File: config.mk
export PLATFORM = asap7
export DESIGN_NAME = fetch_unit_rv
export DESIGN_NICKNAME = d
export VERILOG_FILES = /design/src/rtl/fetch_unit_rv.sv
export SDC_FILE = /design/constraint.sdc
export NUM_CORES = 1
export LEC_CHECK = 0
export ABC_AREA = 1
export BUFFER_PORTS_ARGS = -buffer_cell BUFx3_ASAP7_75t_R
export CAP_MARGIN = 20
export CORE_ASPECT_RATIO = 2
export CORE_MARGIN = 1
export CORE_UTILIZATION = 57
export CORNER = BC
export CTS_CLUSTER_DIAMETER = 5
export DETAILED_ROUTE_END_ITERATION = 16
export PLACE_DENSITY = 0.92
export SYNTH_ARGS = -nofsm -noshare
export SYNTH_HDL_FRONTEND = slang
export SYNTH_SLANG_ARGS = --single-unit
File: constraint.sdc
# times in ps, capacitances in fF
create_clock -name CLK -period 280 [get_ports CLK]
set_input_delay 56 -clock CLK [delete_from_list [all_inputs] [get_ports CLK]]
set_output_delay 56 -clock CLK [all_outputs]
set_load 1 [all_outputs]
File: src/rtl/fetch_unit_rv.sv
// fetch_unit_rv: owns the PC, issues one instruction read at a time, captures the word into an instruction register.
// Latency: instr_valid rises k+1 cycles after mem_rreq for memory latency k; at best one instruction every k+2 cycles.
// Backpressure: instr_ready low holds instr/instr_pc/instr_valid stable and no new read is issued until accepted.
// Optional: FETCH_MISALIGN_TRAP_EN adds a sticky fault output and a FAULT state for misaligned redirects.
module fetch_unit_rv #(
    parameter int unsigned     XLEN     = 64,
    parameter int unsigned     ILEN     = 32,
    parameter logic [XLEN-1:0] RESET_PC = '0
) (
    input  logic            CLK,
    input  logic            RST,
    output logic            mem_rreq,
    output logic [XLEN-1:0] mem_raddr,
    input  logic            mem_rvalid,
    input  logic [ILEN-1:0] mem_rdata,
    input  logic            redir_valid,
    input  logic [XLEN-1:0] redir_pc,
    output logic            instr_valid,
    input  logic            instr_ready,
    output logic [ILEN-1:0] instr,
    output logic [XLEN-1:0] instr_pc,
    output logic [6:0]      opcode,
    output logic [4:0]      rd,
    output logic [4:0]      rs1,
    output logic [4:0]      rs2,
    output logic [XLEN-1:0] fetch_count
`ifdef FETCH_MISALIGN_TRAP_EN
    ,
    output logic            fault
`endif
);

    // The reset PC has to be a legal instruction address.
    if (RESET_PC[1:0] != 2'b00) begin : g_bad_reset_pc
        $error("fetch_unit_rv: RESET_PC must be 4-byte aligned");
    end

    typedef enum logic [2:0] {
        ST_IDLE  = 3'd0,
        ST_REQ   = 3'd1,
        ST_WAIT  = 3'd2,
        ST_HOLD  = 3'd3,
        ST_DRAIN = 3'd4
`ifdef FETCH_MISALIGN_TRAP_EN
        ,
        ST_FAULT = 3'd5
`endif
    } state_t;

    state_t          state;
    state_t          state_nxt;
    logic [XLEN-1:0] pc;
    logic [XLEN-1:0] pc_nxt;
    logic            capture;
    logic            valid_nxt;
    logic            count_inc;
    logic            redir_take;
    logic            owed;
    logic [XLEN-1:0] redir_tgt;

`ifdef FETCH_MISALIGN_TRAP_EN
    logic            redir_bad;
    logic            fault_set;

    // Once faulted (even while still draining the last read) redirects are ignored.
    assign redir_take = redir_valid && !fault;
    assign redir_bad  = (redir_pc[1:0] != 2'b00);
    assign redir_tgt  = redir_pc;
`else
    // Without the trap the low address bits are simply dropped.
    assign redir_take = redir_valid;
    assign redir_tgt  = redir_pc & ~XLEN'(3);
`endif

    // A read is still owed by memory when it was just issued, or is in flight and not answering this cycle.
    assign owed = (state == ST_REQ) ||
                  (((state == ST_WAIT) || (state == ST_DRAIN)) && !mem_rvalid);

    // Next-state and datapath controls; a redirect overrides whatever the state itself would do.
    always_comb begin
        state_nxt = state;
        pc_nxt    = pc;
        capture   = 1'b0;
        valid_nxt = instr_valid;
        count_inc = 1'b0;
`ifdef FETCH_MISALIGN_TRAP_EN
        fault_set = 1'b0;
`endif
        case (state)
            ST_IDLE: begin
                state_nxt = ST_REQ;
            end
            ST_REQ: begin
                state_nxt = ST_WAIT;
            end
            ST_WAIT: begin
                if (mem_rvalid) begin
                    capture   = 1'b1;
                    pc_nxt    = pc + XLEN'(4);
                    valid_nxt = 1'b1;
                    state_nxt = ST_HOLD;
                end
            end
            ST_HOLD: begin
                if (instr_ready) begin
                    count_inc = 1'b1;
                    valid_nxt = 1'b0;
                    state_nxt = ST_REQ;
                end
            end
            ST_DRAIN: begin
                if (mem_rvalid) begin
`ifdef FETCH_MISALIGN_TRAP_EN
                    state_nxt = fault ? ST_FAULT : ST_REQ;
`else
                    state_nxt = ST_REQ;
`endif
                end
            end
`ifdef FETCH_MISALIGN_TRAP_EN
            ST_FAULT: begin
                state_nxt = ST_FAULT;
            end
`endif
            default: begin
                state_nxt = ST_IDLE;
            end
        endcase

        // Redirect: drop any response in flight or being returned; a HOLD handshake still counts.
        // In DRAIN a response arriving with the redirect retires the stale read, so the new PC is fetched next.
        if (redir_take) begin
            capture   = 1'b0;
            valid_nxt = 1'b0;
`ifdef FETCH_MISALIGN_TRAP_EN
            if (redir_bad) begin
                fault_set = 1'b1;
                pc_nxt    = pc;
                state_nxt = owed ? ST_DRAIN : ST_FAULT;
            end else
`endif
            begin
                pc_nxt    = redir_tgt;
                state_nxt = owed ? ST_DRAIN : ST_REQ;
            end
        end
    end

    // State register.
    always_ff @(posedge CLK) begin
        if (RST) begin
            state <= ST_IDLE;
        end else begin
            state <= state_nxt;
        end
    end

    // PC, instruction register and accepted-instruction counter.
    always_ff @(posedge CLK) begin
        if (RST) begin
            pc          <= RESET_PC;
            instr       <= '0;
            instr_pc    <= '0;
            instr_valid <= 1'b0;
            fetch_count <= '0;
        end else begin
            pc          <= pc_nxt;
            instr_valid <= valid_nxt;
            if (capture) begin
                instr    <= mem_rdata;
                instr_pc <= pc;
            end
            if (count_inc) begin
                fetch_count <= fetch_count + XLEN'(1);
            end
        end
    end

`ifdef FETCH_MISALIGN_TRAP_EN
    // Sticky misaligned-redirect flag; only reset clears it.
    always_ff @(posedge CLK) begin
        if (RST) begin
            fault <= 1'b0;
        end else if (fault_set) begin
            fault <= 1'b1;
        end
    end
`endif

    assign mem_rreq  = (state == ST_REQ);
    assign mem_raddr = pc;

    assign opcode = instr[6:0];
    assign rd     = instr[11:7];
    assign rs1    = instr[19:15];
    assign rs2    = instr[24:20];

endmodule

File: asap7_excerpts/config.mk
# Excerpt of asap7/config.mk
# A value set with ?= is a default, which the design's own settings replace.
export DONT_USE_CELLS          = *x1p*_ASAP7* *xp*_ASAP7*
export DONT_USE_CELLS          += SDF* ICG*
export MIN_ROUTING_LAYER       ?= M2
export MIN_CLK_ROUTING_LAYER   ?= M4
export MAX_ROUTING_LAYER       ?= M7
File: asap7_excerpts/tech.lef
# Excerpt of asap7/lef/asap7_tech_1x_201209.lef
LAYER M2
  TYPE ROUTING ;
  DIRECTION HORIZONTAL ;
  WIDTH 0.018 ;
  PITCH 0.045 0.036 ;
END M2
LAYER M3
  TYPE ROUTING ;
  DIRECTION VERTICAL ;
  PITCH 0.036 ;
  WIDTH 0.018 ;
END M3
LAYER M4
  TYPE ROUTING ;
  DIRECTION HORIZONTAL ;
  PITCH 0.048 ;
  WIDTH 0.024 ;
END M4
LAYER M5
  TYPE ROUTING ;
  DIRECTION VERTICAL ;
  PITCH 0.048 ;
  WIDTH 0.024 ;
END M5
LAYER M6
  TYPE ROUTING ;
  DIRECTION HORIZONTAL ;
  PITCH 0.064 ;
  WIDTH 0.032 ;
END M6
LAYER M7
  TYPE ROUTING ;
  DIRECTION VERTICAL ;
  PITCH 0.064 ;
  WIDTH 0.032 ;
  TYPE ROUTING ;
  DIRECTION VERTICAL ;
END M7
# Excerpt of asap7/lef/asap7sc7p5t_28_R_1x_220121a.lef
SITE asap7sc7p5t
  CLASS CORE ;
  SIZE 0.054 BY 0.270 ;
END asap7sc7p5t
File: asap7_excerpts/setRC.tcl
# Excerpt of asap7/setRC.tcl
# kohm/um and fF/um, for estimates until the routed wires are extracted.
set_layer_rc -layer M2 -resistance 4.62311E-02 -capacitance 1.84542E-01
set_layer_rc -layer M3 -resistance 3.63251E-02 -capacitance 1.53955E-01
set_layer_rc -layer M4 -resistance 2.03083E-02 -capacitance 1.89434E-01
set_layer_rc -layer M5 -resistance 1.93005E-02 -capacitance 1.71593E-01
set_layer_rc -layer M6 -resistance 1.18619E-02 -capacitance 1.76146E-01
set_layer_rc -layer M7 -resistance 1.25311E-02 -capacitance 1.47030E-01
set_wire_rc -signal -resistance 3.23151E-02 -capacitance 1.73323E-01
set_wire_rc -clock -resistance 5.13971E-02 -capacitance 1.44549E-01
File: asap7_excerpts/cells.lib
/* An excerpt, not the whole library; the values are those that the flow read. Cells: for some kinds
   of gate, the type with the most instances after synthesis (run 1). Some cells of the worst setup
   path after layout (run 1) are included. Delay tables are given for some arcs of that path, cut to
   the rows and columns near its slews and loads. Where several tables fit an arc's edges, the
   slowest sets its delay; tables that set no delay on this path are left out. All files have the
   units and conditions of the first. Everything else is left out. */
/* asap7/lib/NLDM/asap7sc7p5t_AO_RVT_FF_nldm_211120.lib.gz */
library (asap7sc7p5t_AO_RVT_FF_nldm_211120) {
  delay_model : table_lookup;
  capacitive_load_unit (1,ff);
  leakage_power_unit : "1pW";
  time_unit : "1ps";
  voltage_unit : "1V";
  nom_temperature : 0;
  nom_voltage : 0.77;
  operating_conditions (PVT_0P77V_0C) {
    process : 1;
    temperature : 0;
    voltage : 0.77;
  }
  lu_table_template (delay_template_7x7_x1) {
    variable_1 : input_net_transition;
    variable_2 : total_output_net_capacitance;
  }
  cell (AOI21x1_ASAP7_75t_R) {
    area : 0.11664;
    pin (Y) {
      direction : output;
      function : "(!A1 * !B) + (!A2 * !B)";
      timing () {
        related_pin : "A2";
        timing_sense : negative_unate;
        timing_type : combinational;
        cell_rise (delay_template_7x7_x1) {
          index_1 ("10, 20");
          index_2 ("0.36, 0.72");
          values ( \
            "7.76555, 8.77546", \
            "9.39493, 10.5845" \
          );
        }
      }
    }
    pin (A1) {
      direction : input;
      capacitance : 1.23979;
      rise_capacitance : 1.22328;
      fall_capacitance : 1.23979;
    }
    pin (A2) {
      direction : input;
      capacitance : 1.08977;
      rise_capacitance : 1.08884;
      fall_capacitance : 1.08977;
    }
    pin (B) {
      direction : input;
      capacitance : 1.24162;
      rise_capacitance : 1.24162;
      fall_capacitance : 1.23913;
    }
  }
}
/* asap7/lib/NLDM/asap7sc7p5t_INVBUF_RVT_FF_nldm_220122.lib.gz */
library (asap7sc7p5t_INVBUF_RVT_FF_nldm_211120) {
  lu_table_template (delay_template_7x7_x1) {
    variable_1 : input_net_transition;
    variable_2 : total_output_net_capacitance;
  }
  cell (INVx1_ASAP7_75t_R) {
    area : 0.04374;
    leakage_power () {
      value : 32.6162;
    }
    pin (Y) {
      direction : output;
      function : "!A";
    }
    pin (A) {
      direction : input;
      capacitance : 0.683716;
      rise_capacitance : 0.683678;
      fall_capacitance : 0.683716;
    }
  }
  cell (INVx2_ASAP7_75t_R) {
    area : 0.05832;
    pin (Y) {
      direction : output;
      function : "!A";
      timing () {
        related_pin : "A";
        timing_sense : negative_unate;
        timing_type : combinational;
        cell_rise (delay_template_7x7_x1) {
          index_1 ("40, 80");
          index_2 ("5.76, 11.52, 23.04");
          values ( \
            "21.1601, 30.3434, 45.7047", \
            "28.4331, 40.8575, 59.4439" \
          );
        }
      }
    }
    pin (A) {
      direction : input;
      capacitance : 1.32045;
      rise_capacitance : 1.31949;
      fall_capacitance : 1.32045;
    }
  }
}
/* asap7/lib/NLDM/asap7sc7p5t_OA_RVT_FF_nldm_211120.lib.gz */
library (asap7sc7p5t_OA_RVT_FF_nldm_211120) {
  lu_table_template (delay_template_7x7_x1) {
    variable_1 : input_net_transition;
    variable_2 : total_output_net_capacitance;
  }
  cell (OA21x2_ASAP7_75t_R) {
    area : 0.10206;
    leakage_power () {
      value : 118.393;
    }
    pin (Y) {
      direction : output;
      function : "(A1 * B) + (A2 * B)";
      timing () {
        related_pin : "B";
        timing_sense : positive_unate;
        timing_type : combinational;
        when : "(A1 * !A2)";
        cell_rise (delay_template_7x7_x1) {
          index_1 ("40, 80, 160");
          index_2 ("1.44, 2.88, 5.76");
          values ( \
            "21.713, 24.3251, 28.7729", \
            "25.7161, 28.3808, 32.8934", \
            "31.0501, 33.8855, 38.5195" \
          );
        }
      }
    }
    pin (A1) {
      direction : input;
      capacitance : 0.618357;
      rise_capacitance : 0.61012;
      fall_capacitance : 0.618357;
    }
    pin (A2) {
      direction : input;
      capacitance : 0.64849;
      rise_capacitance : 0.64849;
      fall_capacitance : 0.648421;
    }
    pin (B) {
      direction : input;
      capacitance : 0.636321;
      rise_capacitance : 0.636321;
      fall_capacitance : 0.629252;
    }
  }
}
/* asap7/lib/NLDM/asap7sc7p5t_SIMPLE_RVT_FF_nldm_211120.lib.gz */
library (asap7sc7p5t_SIMPLE_RVT_FF_nldm_250407) {
  lu_table_template (delay_template_7x7) {
    variable_1 : input_net_transition;
    variable_2 : total_output_net_capacitance;
  }
  cell (AND3x4_ASAP7_75t_R) {
    area : 0.20412;
    pin (Y) {
      direction : output;
      function : "(A * B * C)";
      timing () {
        related_pin : "A";
        timing_sense : positive_unate;
        timing_type : combinational;
        cell_rise (delay_template_7x7) {
          index_1 ("10, 20, 40, 80");
          index_2 ("23.04, 46.08");
          values ( \
            "36.6286, 52.4009", \
            "39.3872, 55.1489", \
            "43.6257, 59.4496", \
            "48.8998, 64.9084" \
          );
        }
      }
    }
    pin (A) {
      direction : input;
      capacitance : 1.08526;
      rise_capacitance : 1.08323;
      fall_capacitance : 1.08526;
    }
    pin (B) {
      direction : input;
      capacitance : 1.04071;
      rise_capacitance : 1.04071;
      fall_capacitance : 1.00843;
    }
    pin (C) {
      direction : input;
      capacitance : 1.07619;
      rise_capacitance : 1.07619;
      fall_capacitance : 1.0428;
    }
  }
  cell (NAND2x1_ASAP7_75t_R) {
    area : 0.08748;
    cell_leakage_power : 73.0228;
    leakage_power () {
      value : 73.0228;
    }
    pin (Y) {
      direction : output;
      function : "(!A) + (!B)";
    }
    pin (A) {
      direction : input;
      capacitance : 1.07898;
      rise_capacitance : 1.07898;
      fall_capacitance : 1.04531;
    }
    pin (B) {
      direction : input;
      capacitance : 1.08055;
      rise_capacitance : 1.07894;
      fall_capacitance : 1.08055;
    }
  }
  cell (NOR2x1_ASAP7_75t_R) {
    area : 0.08748;
    cell_leakage_power : 45.8729;
    leakage_power () {
      value : 45.8729;
    }
    pin (Y) {
      direction : output;
      function : "(!A * !B)";
    }
    pin (A) {
      direction : input;
      capacitance : 1.08944;
      rise_capacitance : 1.05275;
      fall_capacitance : 1.08944;
    }
    pin (B) {
      direction : input;
      capacitance : 1.10419;
      rise_capacitance : 1.10419;
      fall_capacitance : 1.10223;
    }
  }
  cell (NOR2x2_ASAP7_75t_R) {
    area : 0.1458;
    pin (Y) {
      direction : output;
      function : "(!A * !B)";
      timing () {
        related_pin : "B";
        timing_sense : negative_unate;
        timing_type : combinational;
        cell_fall (delay_template_7x7) {
          index_1 ("40, 80, 160");
          index_2 ("5.76, 11.52, 23.04");
          values ( \
            "20.1329, 28.7236, 42.6161", \
            "26.023, 37.358, 54.6758", \
            "33.7411, 48.7668, 71.5415" \
          );
        }
      }
    }
    pin (A) {
      direction : input;
      capacitance : 2.10831;
      rise_capacitance : 2.03878;
      fall_capacitance : 2.10831;
    }
    pin (B) {
      direction : input;
      capacitance : 2.22658;
      rise_capacitance : 2.22658;
      fall_capacitance : 2.22236;
    }
  }
}
/* asap7/lib/NLDM/asap7sc7p5t_SEQ_RVT_FF_nldm_220123.lib */
library (asap7sc7p5t_SEQ_RVT_FF_nldm_220123) {
  lu_table_template (delay_template_7x7) {
    variable_1 : input_net_transition;
    variable_2 : total_output_net_capacitance;
  }
  cell (DFFHQNx1_ASAP7_75t_R) {
    area : 0.2916;
    leakage_power () {
      value : 150.698;
    }
    pin (QN) {
      direction : output;
      function : "IQN";
      timing () {
        related_pin : "CLK";
        timing_sense : non_unate;
        timing_type : rising_edge;
        cell_rise (delay_template_7x7) {
          index_1 ("10, 20, 40");
          index_2 ("2.88, 5.76");
          values ( \
            "44.0722, 53.2093", \
            "46.6707, 55.7888", \
            "50.3807, 59.4977" \
          );
        }
      }
    }
    pin (CLK) {
      direction : input;
      capacitance : 0.52201;
      rise_capacitance : 0.517449;
      fall_capacitance : 0.52201;
    }
    pin (D) {
      direction : input;
      capacitance : 0.62135;
      rise_capacitance : 0.62135;
      fall_capacitance : 0.619256;
    }
    ff (IQN,IQNN) {
      clocked_on : "CLK";
      next_state : "!D";
    }
  }
}
== Word level (Yosys, flattened, before mapping) ==
Index checks and enable logic that the tools add are counted.

* Add/subtract/negate cells: 2
* Equality and inequality tests: 9
* Mux-type cells: 17
* Reductions and logical operators: 13

{| class="wikitable"
|+ Operators with widths
! kind !! number
|-
| 2-to-1 mux 64 bit || 3
|-
| adder 64 x 1 -> 64 bit, second input constant || 1
|-
| adder 64 x 3 -> 64 bit, second input constant || 1
|-
| 2-to-1 mux 3 bit || 5
|-
| case mux 3 bit (5 select lines) || 1
|-
| != test 3 bit, second input constant || 3
|-
| 2-to-1 mux 1 bit || 7
|-
| equality test 3 x 2 -> 1 bit, second input constant || 2
|-
| AND reduction 3 bit || 2
|-
| nonzero test 2 bit || 3
|-
| != test 2 bit, second input constant || 2
|-
| AND reduction 2 bit || 2
|-
| equality test 3 x 1 -> 1 bit, second input constant || 1
|-
| equality test 3 bit, second input constant || 1
|-
| zero test 3 bit || 1
|-
| logical OR 1 bit || 2
|-
| case mux 1 bit (2 select lines) || 1
|-
| OR reduction 2 bit || 1
|-
| logical AND 1 bit || 1
|-
| zero test 1 bit || 1
|}

* Register bits: 228
* Input port bits: 101
* Logic and storage cells: 48

== Logic depth before layout (Yosys ltp) ==
Gate-level depths: netlist (run 1).

* Depth after elaboration: 6
* Gate-level depth with buffers: 11
* Mapped depth without buffers: 10

== Worst setup path after synthesis (run 1) ==
OpenSTA, ideal clock, no wires.

* Kind: register to register
* From: register pc[2], in the netlist mem_raddr[2]
* To: register pc[42], in the netlist mem_raddr[42]
* Setup time: 15.4 ps
* Arrival time: 195.2 ps
* Required time: 264.6 ps
* Slack: 69.5 ps
* Stages on the path, launching flop included: 11
* Path buffers: 0
* Period minus slack after synthesis: 210.5 ps
* Cell sequence: DFFHQNx1 -> NOR2x2 -> NAND2x2 -> NOR2x2 -> NAND2x2 -> NOR2x2 -> NAND2x2 -> INVx2 -> NAND2x1 -> AOI21x1 -> AOI21x1

* Longest elaborated chain between the ends: 4

{| class="wikitable"
|+ Ends and longest elaborated chain
! item !! line !! RTL
|-
| from (decl) || 52 || <nowiki>logic [XLEN-1:0] pc;</nowiki>
|-
| from (signal assigned) || 167 || <nowiki>pc <= pc_nxt;</nowiki>
|-
| adder 64 x 3 -> 64 bit || 99 || <nowiki>pc_nxt = pc + XLEN'(4);</nowiki>
|-
| 2-to-1 mux 64 bit || 97 || <nowiki>if (mem_rvalid) begin</nowiki>
|-
| 2-to-1 mux 64 bit || 89 || <nowiki>case (state)</nowiki>
|-
| 2-to-1 mux 64 bit || 132 || <nowiki>if (redir_take) begin</nowiki>
|}

No other way between the ends. The select of a mux whose other input is x is not followed.
A chain may end at the register's enable or synchronous reset.

== Worst setup path after layout (run 1) ==
* From: register state[2]
* To: register pc[41], in the netlist mem_raddr[41]

* Longest elaborated chain between the ends: 3

{| class="wikitable"
|+ Ends and longest elaborated chain
! item !! line !! RTL
|-
| from (decl) || 50 || <nowiki>state_t state;</nowiki>
|-
| from (signal assigned) || 154 || <nowiki>state <= state_nxt;</nowiki>
|-
| equality test 3 x 2 -> 1 bit || 89 ||
|-
| nonzero test 2 bit (no source line) || -- ||
|-
| AND reduction 2 bit (no source line) || -- ||
|}

No other way between the ends.

== Cells and area after synthesis (run 1), for the excerpt's cell types ==
{| class="wikitable"
|+ Cells by type
! cell type !! number !! total area (µm²)
|-
| NOR2x1 || 322 || 28.169
|-
| INVx1 || 297 || 12.991
|-
| NAND2x1 || 283 || 24.757
|-
| DFFHQNx1 || 224 || 65.318
|-
| OA21x2 || 172 || 17.554
|-
| AOI21x1 || 109 || 12.714
|-
| NOR2x2 || 16 || 2.333
|-
| INVx2 || 6 || 0.350
|-
| AND3x4 || 1 || 0.204
|-
| types not in the excerpt (32) || 464 || 49.674
|-
| total || 1894 || 214.064
|}

== Slew, load and delay along the final worst setup path (run 1) ==
Loads are pin plus wire capacitance. Wire resistance can move a delay away from a plain table lookup.

* Kind: register to register
* Launch clock arrival: 69.2 ps

{| class="wikitable"
|+ Arcs
! cell type !! pins !! transitions !! input wire delay (ps) !! input slew (ps) !! output load (fF) !! arc delay (ps)
|-
| DFFHQNx1 || CLK to QN || rise to rise || 0.0 || 10.3 || 4.70 || 49.7
|-
| INVx2 || A to Y || rise to fall || 0.3 || 37.6 || 3.91 || 14.1
|-
| NOR2x2 || B to Y || fall to rise || 0.4 || 18.8 || 4.28 || 13.7
|-
| AND3x4 || A to Y || rise to rise || 0.4 || 22.4 || 23.96 || 37.7
|-
| NOR2x2 || B to Y || rise to fall || 3.8 || 46.9 || 12.49 || 30.5
|-
| INVx2 || A to Y || fall to rise || 0.3 || 42.6 || 18.58 || 39.3
|-
| OA21x2 || B to Y || rise to rise || 3.1 || 65.4 || 2.08 || 25.3
|-
| OAI21x1 || B to Y || rise to fall || 0.4 || 13.6 || 1.26 || 9.8
|-
| AOI21x1 || A2 to Y || fall to rise || 0.1 || 17.1 || 0.68 || 9.9
|}

* Arrival time: 308.1 ps
* Required time: 333.3 ps
* Slack: 25.3 ps

==> metrics.txt, run 1 <==
status finished clean; final net count 2297; worst reg-to-reg setup slack 25 ps; Crit Path Max Fanout 20; Cells after Synth 1894; first-pass GRT wire length 8.658 mm; f_max 3926 MHz; insertion delay to the later sink of the worst-skew pair 71 ps; Slew headroom 0.4699; end point of the critical path mem_raddr[41]; Post-DRT Antenna Nets 0; Final Hold Fails 0; synth cell count leaders NOR2x1 (322), INVx1 (297), NAND2x1 (283); routed len/inst 2.407 um; largest net degree at the start of global routing 65; WL M2 1.594 mm; post-synth cell types 41; M3 wire length 3.025 mm; IO buf count 342; Die ar. 461.8 sq um; count leader, synth NOR2x1; reg2reg end mem_raddr[41]; worst vdd ir 7.555 mV; CTS H-Tree Depth 1; setup TNS 0 ps; crit path time final 254.7 ps; CP arrival 308 ps; ys flop type DFFHQNx1; drt initial violations 291; vias after detailed routing 17080; Initial Utilization 0.5746; slowest cell delay on critical path 50 ps; GRT Total Usage 0.1483; leakage 0.1625 uW; Hold WC Path Type in -> reg; total global routing overflow 0; crit path cell chain INVx2, NOR2x2, AND3x4, NOR2x2, INVx2, OA21x2, OAI21x1, AOI21x1; GP Congestion 0.6641; clock-pin slew on the worst setup and hold paths 12 ps; max_cap viols 0; Pwr Density 12640 nW/um^2; CP Buf/Inv Count 2; share of cells above drive strength 1 0.3415; Multi-input gate area 126.5 sq um; Worst Clk Skew 7.560 ps; CTS resizes 0; CP Launch Type register; Post-Syn Area per Cell 0.1130 sq um; area delta synth->final 20.14%; Die Span X 15.70 um; CTS tree done; fill count 1760; Crit Path Class reg -> reg; r2r worst-path depth 8; RSZ-0062 raised after global routing false; largest cells by area after synthesis DFFHQNx1 (31%), NOR2x1 (13%), NAND2x1 (12%); # IOs 349; CP endpoint kind register; register area share after synthesis 0.3051; largest area contributor in the synthesized netlist DFFHQNx1; Mapped Area 214.1 sq um; Post-CTS Hold Buffers 12; Vias/cell 7.071; Crit path depth 8; dpl hpwl 4.611 mm; crit path from state[2]; core area 372.6 sq um; Post-Route WL 5.815 mm; TritonCTS Buffers 25; Yosys top cell area share 0.3051; yosys warns 1; DR WL M4 662 um; root buffer cell BUFx8; period utilization 0.9098; reg-to-reg startpoint state[2]; die height 29.41 um; post-CTS setup buffer count 0; Slew @ Worst Pin 169.6 ps; Worst path slowest cell DFFHQNx1; Yosys reg bits 224; delay-heaviest family, CP simple AND/OR/NAND/NOR gates; WP data required 333 ps; drt pass-1 iters 4; Longest Clk Path Bufs 3; Non-Filler Cell Area, Final 257.2 sq um; vias in the first global route 16750; row cnt 101; async set-reset flop share out of synthesis 0; Max Slew Vio Count 0; diode count 0; DRC Markers 0; Reg area 65.32 sq um; clock sink total 224; Final setup viols 0; placed cell areas 243.9 sq um
==> per-stage QoR <==
step	util	setup slack [ps]	total power (uW)	std cells	hold WS, ps
3_3_place_gp	0.6546	34.40	1653	2359	40.38
6_report	0.6903	25.26	3250	2416	8.778
4_1_cts	0.6903	28.28	3254	2416	5.500
2_1_floorplan	-	69.45	1547	1897	39.11
3_5_place_dp	0.6546	27.63	1658	2359	40.41
5_1_grt	0.6903	19.20	3305	2416	6.499
==> where the power goes <==
group | total (uW) | switching, uW | internal, uW | leakage [uW]
registers | 1280 | 34.3 | 1250 | 0.0368
logic | 348 | 174 | 173 | 0.115
clock network | 1620 | 630 | 989 | 0.0107
total | 3250 | 838 | 2410 | 0.163
==> layout by cell type (no fill, tap or decap), drive strengths merged, types with 5 or more instances in the layout <==
cell	netlist	layout
AND2	56	56
AND3	40	40
AND4	11	11
AO21	42	42
AO22	18	18
AOI21	109	109
AOI211	6	6
AOI22	14	14
AOI221	5	5
BUF	106	411
CKINVDC	0	7
DFFHQN	224	224
INV	304	309
NAND2	297	297
NAND3	18	18
NOR2	338	338
NOR3	9	9
OA21	172	172
OA211	35	35
OAI21	46	46
OR2	13	13
OR4	14	14
XOR2	11	11
==> final cells by class <==
class	count	share of cell area
Clock buffer	33	0.03651
Clock inverter	12	0.01185
Inverter	304	0.05244
Multi-Input combinational cell	1259	0.4917
Sequential cell	224	0.2540
Tap cell	202	0.02290
Tie cell	4	0.0006803
Timing Repair Buffer	378	0.1299
==> worst min path at each step <==
stage | start | endpoint | depth (start not counted)
floorplan | instr_pc[26] | instr_pc[26] | 1
finish | redir_pc[43] | mem_raddr[43] | 4
global route | redir_pc[14] | mem_raddr[14] | 4
detailed placement | instr_pc[26] | instr_pc[26] | 1
CTS | mem_rdata[21] | instr[21] | 3
global placement | instr_pc[26] | instr_pc[26] | 1
==> worst reg2reg max path, delay by kind of cell (launching register included) <==
kind,cells,stage delay [ps]
compound gates,3,49
buf+inv,2,54
flops,1,50
simple gates,3,86
==> routing by layer <==
metal	part of all wire	GRT usage	vias up
M1	-	-	6542
M2	0.27	0.2530	8976
M3	0.52	0.3348	1229
M4	0.11	0.04584	332
M5	0.090	0.08333	2
M6	0	0.0001367	2
M7	0.0017	0.002303	-
==> cells by family (layout without fill, tap and decap cells) <==
family / count (synthesis) / after routing / share of synthesized area
and+or+nand+nor: 798 / 798 / 0.3472
AOI/OAI and AO/OA: 449 / 449 / 0.2340
buffers and inverters: 410 / 727 / 0.1045
DFF: 224 / 224 / 0.3051
xor gates and xnor gates: 12 / 12 / 0.008991
other: 1 / 4 / 0.0002043
==> state kept, by name, summed over array words and instances (netlist names) <==
signal       count
fetch_count     64
instr_pc        62
mem_raddr       62
instr           32
state            3
instr_valid      1
Note: power is estimated with default switching activity, not from simulation.
==> run 2, diff against run 1 <==
==> constraint.sdc (replaced) <==
# times in ps, capacitances in fF
create_clock -name CLK -period 250 [get_ports CLK]
set_input_delay 50 -clock CLK [delete_from_list [all_inputs] [get_ports CLK]]
set_output_delay 50 -clock CLK [all_outputs]
set_load 1 [all_outputs]
==> run 2 against run 1 <==
Setup slack worse by 13 ps. Routed wire length rose by 1.5%. Sequential power grew 12%. Core utilization about the same. Critical path type is now reg -> out. Largest cell class unchanged. Largest power group unchanged.
==> metrics.txt, run 2 (synthesis gave the netlist of run 1 again) <==
status finished clean; Int Power 2559 uW (+6.1%); crit path time final 238.2 ps; row cnt 101 (unchanged); drt pass-1 iters 4 (unchanged); area delta synth->final 20.09% (about the same); Clk pwr share 0.474 (-0.024); most frequent cells in the layout BUFx3 (362), NOR2x1 (321), INVx1 (295); Net Switching 922.6 uW (+10%); # IOs 349 (unchanged); f_max 4199 MHz; Reg area 65.32 sq um (unchanged); max reg flops 64 (unchanged); Initial Utilization 0.5746 (unchanged); Final Hold Fails 0 (unchanged); Pwr Density 13550 nW/um^2 (+7.2%); vias in the first global route 16860 (+0.63%); fin worst setup slack 11.82 ps (-13.44 ps); CTS H-Tree Depth 1 (unchanged); Slew headroom 0.4327 (-0.03719); fill count 1784 (+1.4%); share of cells above drive strength 1 0.3441 (+0.002666); CP Launch Type register; Power Total 3482 uW (+7.1%); Longest Clk Path Bufs 3 (unchanged); final net count 2308 (+0.48%); root buffer cell BUFx8; max_cap viols 0 (unchanged); reg-to-reg startpoint mem_raddr[6]; CTS tree done; worst reg-to-reg setup slack 17 ps (-8 ps); WL M2 1.548 mm (-2.9%); Comb pwr share 0.113 (+0.006); RSZ-0062 raised after global routing false; dpl hpwl 4.661 mm (+1.1%); Hold WC Path Type in -> reg; Post-DRT Antenna Nets 0 (unchanged); diode count 0 (unchanged); first-pass GRT wire length 8.813 mm (+1.8%); post-CTS setup buffer count 0 (unchanged); GRT Total Usage 0.1507 (+0.002400); clock-pin slew on the worst setup and hold paths 13 ps (+2 ps); core area 372.6 sq um (unchanged); DR WL M4 714 um (+7.9%); WP data required 200 ps (-133 ps); total global routing overflow 0 (unchanged); CP endpoint kind output pin; commonest non-fill, non-tap cell in the layout BUFx3; Final setup viols 0 (unchanged); CP arrival 188 ps (-120 ps); Multi-input gate area 126.5 sq um (unchanged); IO buf count 342 (unchanged); Reg with most FFs fetch_count; Max Slew Vio Count 0 (unchanged); Slew @ Worst Pin 181.5 ps (+11.90 ps); Final Util 0.6900 (about the same); Die ar. 461.8 sq um (unchanged); Die Span X 15.70 um (unchanged); M3 wire length 3.116 mm (+3.0%); dpl ws 18.84 ps (-8.789 ps); sw frac 0.2649 (+0.007047); Vias/cell 7.121 (+0.71%); setup TNS 0 ps (unchanged); die height 29.41 um (unchanged); Post-Route WL 5.905 mm (+1.5%); Crit Path Class reg -> out; drt initial violations 286 (-1.7%); period utilization 0.9527; vias after detailed routing 17270 (+1.1%); DRC Markers 0 (unchanged); insertion delay to the later sink of the worst-skew pair 71 ps (about the same); largest net degree at the start of global routing 59 (-9.2%); worst vdd ir 8.753 mV (+16%); GP Congestion 0.6374 (-4.0%); sequential power share 0.413 (+0.018); routed len/inst 2.435 um (+1.2%); clock sink total 224 (unchanged); Worst Min Path Start redir_pc[43]; Crit Path Max Fanout 5 (-75%); leakage 0.1626 uW (about the same); crit path from state[0]; Worst Clk Skew 9.731 ps (+2.171 ps); TritonCTS Buffers 23 (-8.0%)
## run 2: through the flow
stage	cell area, sq um	hold WS, ps	std cells
after global placement	244.6	40.44	2366
after detailed placement	244.6	40.35	2366
final	257.1	3.981	2425
after CTS	256.9	1.001	2423
after floorplan	214.2	39.11	1897
after global routing	257.1	0.09597	2425
## run 2: final timing paths
| kind | to | cells after the start |
|---|---|---|
| max | mem_rreq | 3 |
| min reg2reg | instr_pc[26] | 1 |
| min | mem_raddr[43] | 4 |
| max reg2reg | mem_raddr[42] | 10 |
## run 2: final cells by class
class                   instances  share of cell area
clock inverters                12             0.01185
well taps                     202             0.02291
clock buffers                  29             0.03154
repair buffers                391              0.1345
inverters                     304             0.05246
multi-input cells            1259              0.4919
flip-flops and latches        224              0.2541
tie cells                       4           0.0006806
## run 2: layer usage
layer / vias up / GRT usage / part of all wire
M1: 6562 / - / -
M2: 9073 / 0.2521 / 0.26
M3: 1260 / 0.3435 / 0.53
M4: 358 / 0.04952 / 0.12
M5: 8 / 0.08099 / 0.085
M6: 8 / 0.0001367 / 0.00017
M7: - / 0.004727 / 0.0037
## run 2: timing repair
action | 4_1_cts | 5_1_grt
hold buffers | 16 | 2
resized for setup | 0 | 0
hold endpoints to repair | 21 | 2
## run 2: power by group through the flow
stage | logic, uW | registers (uW) | clock network (uW)
floorplan | 263 | 1470 | 0
global placement | 379 | 1470 | 0
detailed placement | 383 | 1480 | 0
CTS | 391 | 1440 | 1650
global route | 408 | 1440 | 1700
finish | 394 | 1440 | 1650
## run 2: worst max-delay path, cell delays in order (launching register included)
cell	delay [ps]
DFFHQNx1	47
INVx1	28
AND3x1	30
BUFx3	17
==> run 3, diff against run 2 <==
--- a/config.mk
+++ b/config.mk
@@ -5,12 +5,11 @@
 export SDC_FILE = /design/constraint.sdc
 export NUM_CORES = 1
 export LEC_CHECK = 0
-export ABC_AREA = 1
 export BUFFER_PORTS_ARGS = -buffer_cell BUFx3_ASAP7_75t_R
 export CAP_MARGIN = 20
 export CORE_ASPECT_RATIO = 2
 export CORE_MARGIN = 1
-export CORE_UTILIZATION = 57
+export CORE_UTILIZATION = 55
 export CORNER = BC
 export CTS_CLUSTER_DIAMETER = 5
 export DETAILED_ROUTE_END_ITERATION = 16
==> run 3 against run 2 <==
Routed wire length down 11%. Non-clock buffer count rose by 119. Synthesized cell count is 23% lower. Critical path depth up 5. Via count shrank 9.4%. Sequential cell count unchanged. Largest cell class unchanged.
==> metrics.txt, run 3 <==
Crit Path Class reg -> reg; leakage 0.1681 uW (+3.4%); vias in the first global route 14670 (-13%); crit path time final 248.9 ps (+10.74 ps); Die ar. 400.7 sq um (-13%); Reg with most FFs fetch_count; Post-Syn Area per Cell 0.1211 sq um (+7.1%); Mapped Area 176.4 sq um (-18%); final net count 1966 (-15%); Post-Route WL 5.282 mm (-11%); die height 27.33 um (-7.1%); Slew @ Worst Pin 137.9 ps (-43.64 ps); DRC Markers 0 (unchanged); Post-DRT Antenna Nets 0 (unchanged); clock sink total 224 (unchanged); Cells after Synth 1457 (-23%); crit path from fetch_count[8]; placed cell areas 214.1 sq um (-12%); fin worst setup slack 1.080 ps (-10.74 ps); commonest non-fill, non-tap cell in the layout BUFx3; # IOs 349 (unchanged); register area share after synthesis 0.3702 (+0.06511); Crit Path Max Fanout 8 (+3); dpl cells 1985 (-16%); Pwr Density 14660 nW/um^2 (+8.2%); WP data required 305 ps (+105 ps); CP arrival 304 ps (+116 ps); CP Launch Type register; core area 317.3 sq um (-15%); clock-pin slew on the worst setup and hold paths 16 ps (+2 ps); Final Util 0.7164 (+0.02645); IO buf count 342 (unchanged); count leader, synth INVx1; f_max 4017 MHz (-4.3%); ys flop type DFFHQNx1; diode count 0 (unchanged); Worst Clk Skew 8.256 ps (-1.476 ps); vias after detailed routing 15640 (-9.4%); most frequent cells in the layout BUFx3 (452), INVx1 (233), DFFHQNx1 (224); CTS tree done; fill count 1354 (-24%); total global routing overflow 0 (unchanged); period utilization 0.9957 (+0.04297); Yosys reg bits 224 (unchanged); Yosys top cell area share 0.3702 (+0.06511); synth cell count leaders INVx1 (235), DFFHQNx1 (224), BUFx2 (114); CP endpoint kind register; yosys warns 1 (unchanged); RSZ-0062 raised after global routing true; drt pass-1 iters 4 (unchanged); dpl hpwl 3.974 mm (-15%); reg-to-reg startpoint fetch_count[8]; GP Congestion 0.6223 (-2.4%); largest area contributor in the synthesized netlist DFFHQNx1; Final Non-Filler Cells 2064 (-15%); Die Span X 14.66 um (-6.6%); Longest Clk Path Bufs 3 (unchanged); first-pass GRT wire length 7.693 mm (-13%); Final setup viols 0 (unchanged); root buffer cell BUFx8; share of cells above drive strength 1 0.4601 (+0.1159); GRT Total Usage 0.1509 (+0.0001560); TritonCTS Buffers 19 (-17%); Multi-input gate area 91.34 sq um (-28%); Max Slew Vio Count 0 (unchanged); CTS H-Tree Depth 1 (unchanged); row cnt 93 (-7.9%); Initial Utilization 0.5560 (-0.01856); worst vdd ir 6.218 mV (-29%); Final Hold Fails 0 (unchanged); area delta synth->final 28.85%; Hold WC Path Type in -> reg; post-synth cell types 32 (-22%); largest cells by area after synthesis DFFHQNx1 (37%), OA211x2 (6.6%), INVx1 (5.8%); max reg flops 64 (unchanged); routed len/inst 2.559 um (+5.1%); Vias/cell 7.578 (+6.4%); largest net degree at the start of global routing 85 (+44%); dpl ws -10.77 ps (-29.61 ps); Non-Filler Cell Area, Final 227.3 sq um (-12%); max_cap viols 0 (unchanged); async set-reset flop share out of synthesis 0 (unchanged); Reg area 65.32 sq um (unchanged); Worst Min Path Start mem_rdata[0]; Slew headroom 0.5690 (+0.1364); status finished clean; drt initial violations 489 (+71%); insertion delay to the later sink of the worst-skew pair 69 ps (about the same)
==> run 3: kinds of logic after synthesis <==
logic type / after synthesis / share of synthesized area
buffers and inverters: 361 / 0.1125
flip-flops: 224 / 0.3702
XOR/XNOR: 71 / 0.06579
AO/OA/AOI/OAI: 317 / 0.1895
AND/OR/NAND/NOR: 483 / 0.2617
other: 1 / 0.0002479
==> run 3: what timing repair did <==
item,in CTS,in global routing
hold endpoints to repair,35,7
pin swaps,2,3
resized for setup,1,3
hold buffers,35,7
setup endpoints to repair,7,6
setup buffers,1,2
==> run 3: final cells by class <==
class / count / area share
Tap cell: 186 / 0.02386
Sequential cell: 224 / 0.2873
Clock buffer: 23 / 0.02835
Tie cell: 4 / 0.0007697
Timing Repair Buffer: 510 / 0.1977
Inverter: 235 / 0.04541
Multi-Input combinational cell: 871 / 0.4018
Clock inverter: 11 / 0.01475
==> run 3: through the flow <==
stage	TNS (ps)	hold slack (ps)	total power, uW
after CTS	0	0.5380	3322
final	0	2.527	3331
after global placement	-29.98	49.12	1852
after detailed placement	-51.22	53.06	1857
after global routing	-2.531	0.4333	3383
after floorplan	0	43.92	1707
==> run 3: power breakdown <==
part	switching [uW]	internal, uW	total [uW]
logic	186	217	403
registers	35.8	1400	1430
clock network	700	795	1500
total	922	2410	3330
==> run 3: worst paths after layout <==
| kind | depth (start not counted) | slack (ps) | end |
|---|---|---|---|
| setup / recovery | 8 | 1 | fetch_count[52] |
| hold / removal | 2 | 3 | instr[0] |
| setup reg to reg | 8 | 1 | fetch_count[52] |
| hold reg to reg | 2 | 50 | state[1] |
==> run 3: critical path: stages (launching register included) <==
cell and delay (ps):
DFFHQNx1 39, OR5x1 37, OR4x1 32, OR4x1 31
BUFx6f 16, OR4x1 30, BUFx6f 18, OAI21x1 10
AND3x1 19
==> run 3: routing by layer <==
layer	routed length, um	global-route usage	vias up
M1	-	-	5781
M2	1377	0.2586	8140
M3	2813	0.3506	1395
M4	686	0.05000	321
M5	402	0.06944	2
M6	0	0	2
M7	2	0	-
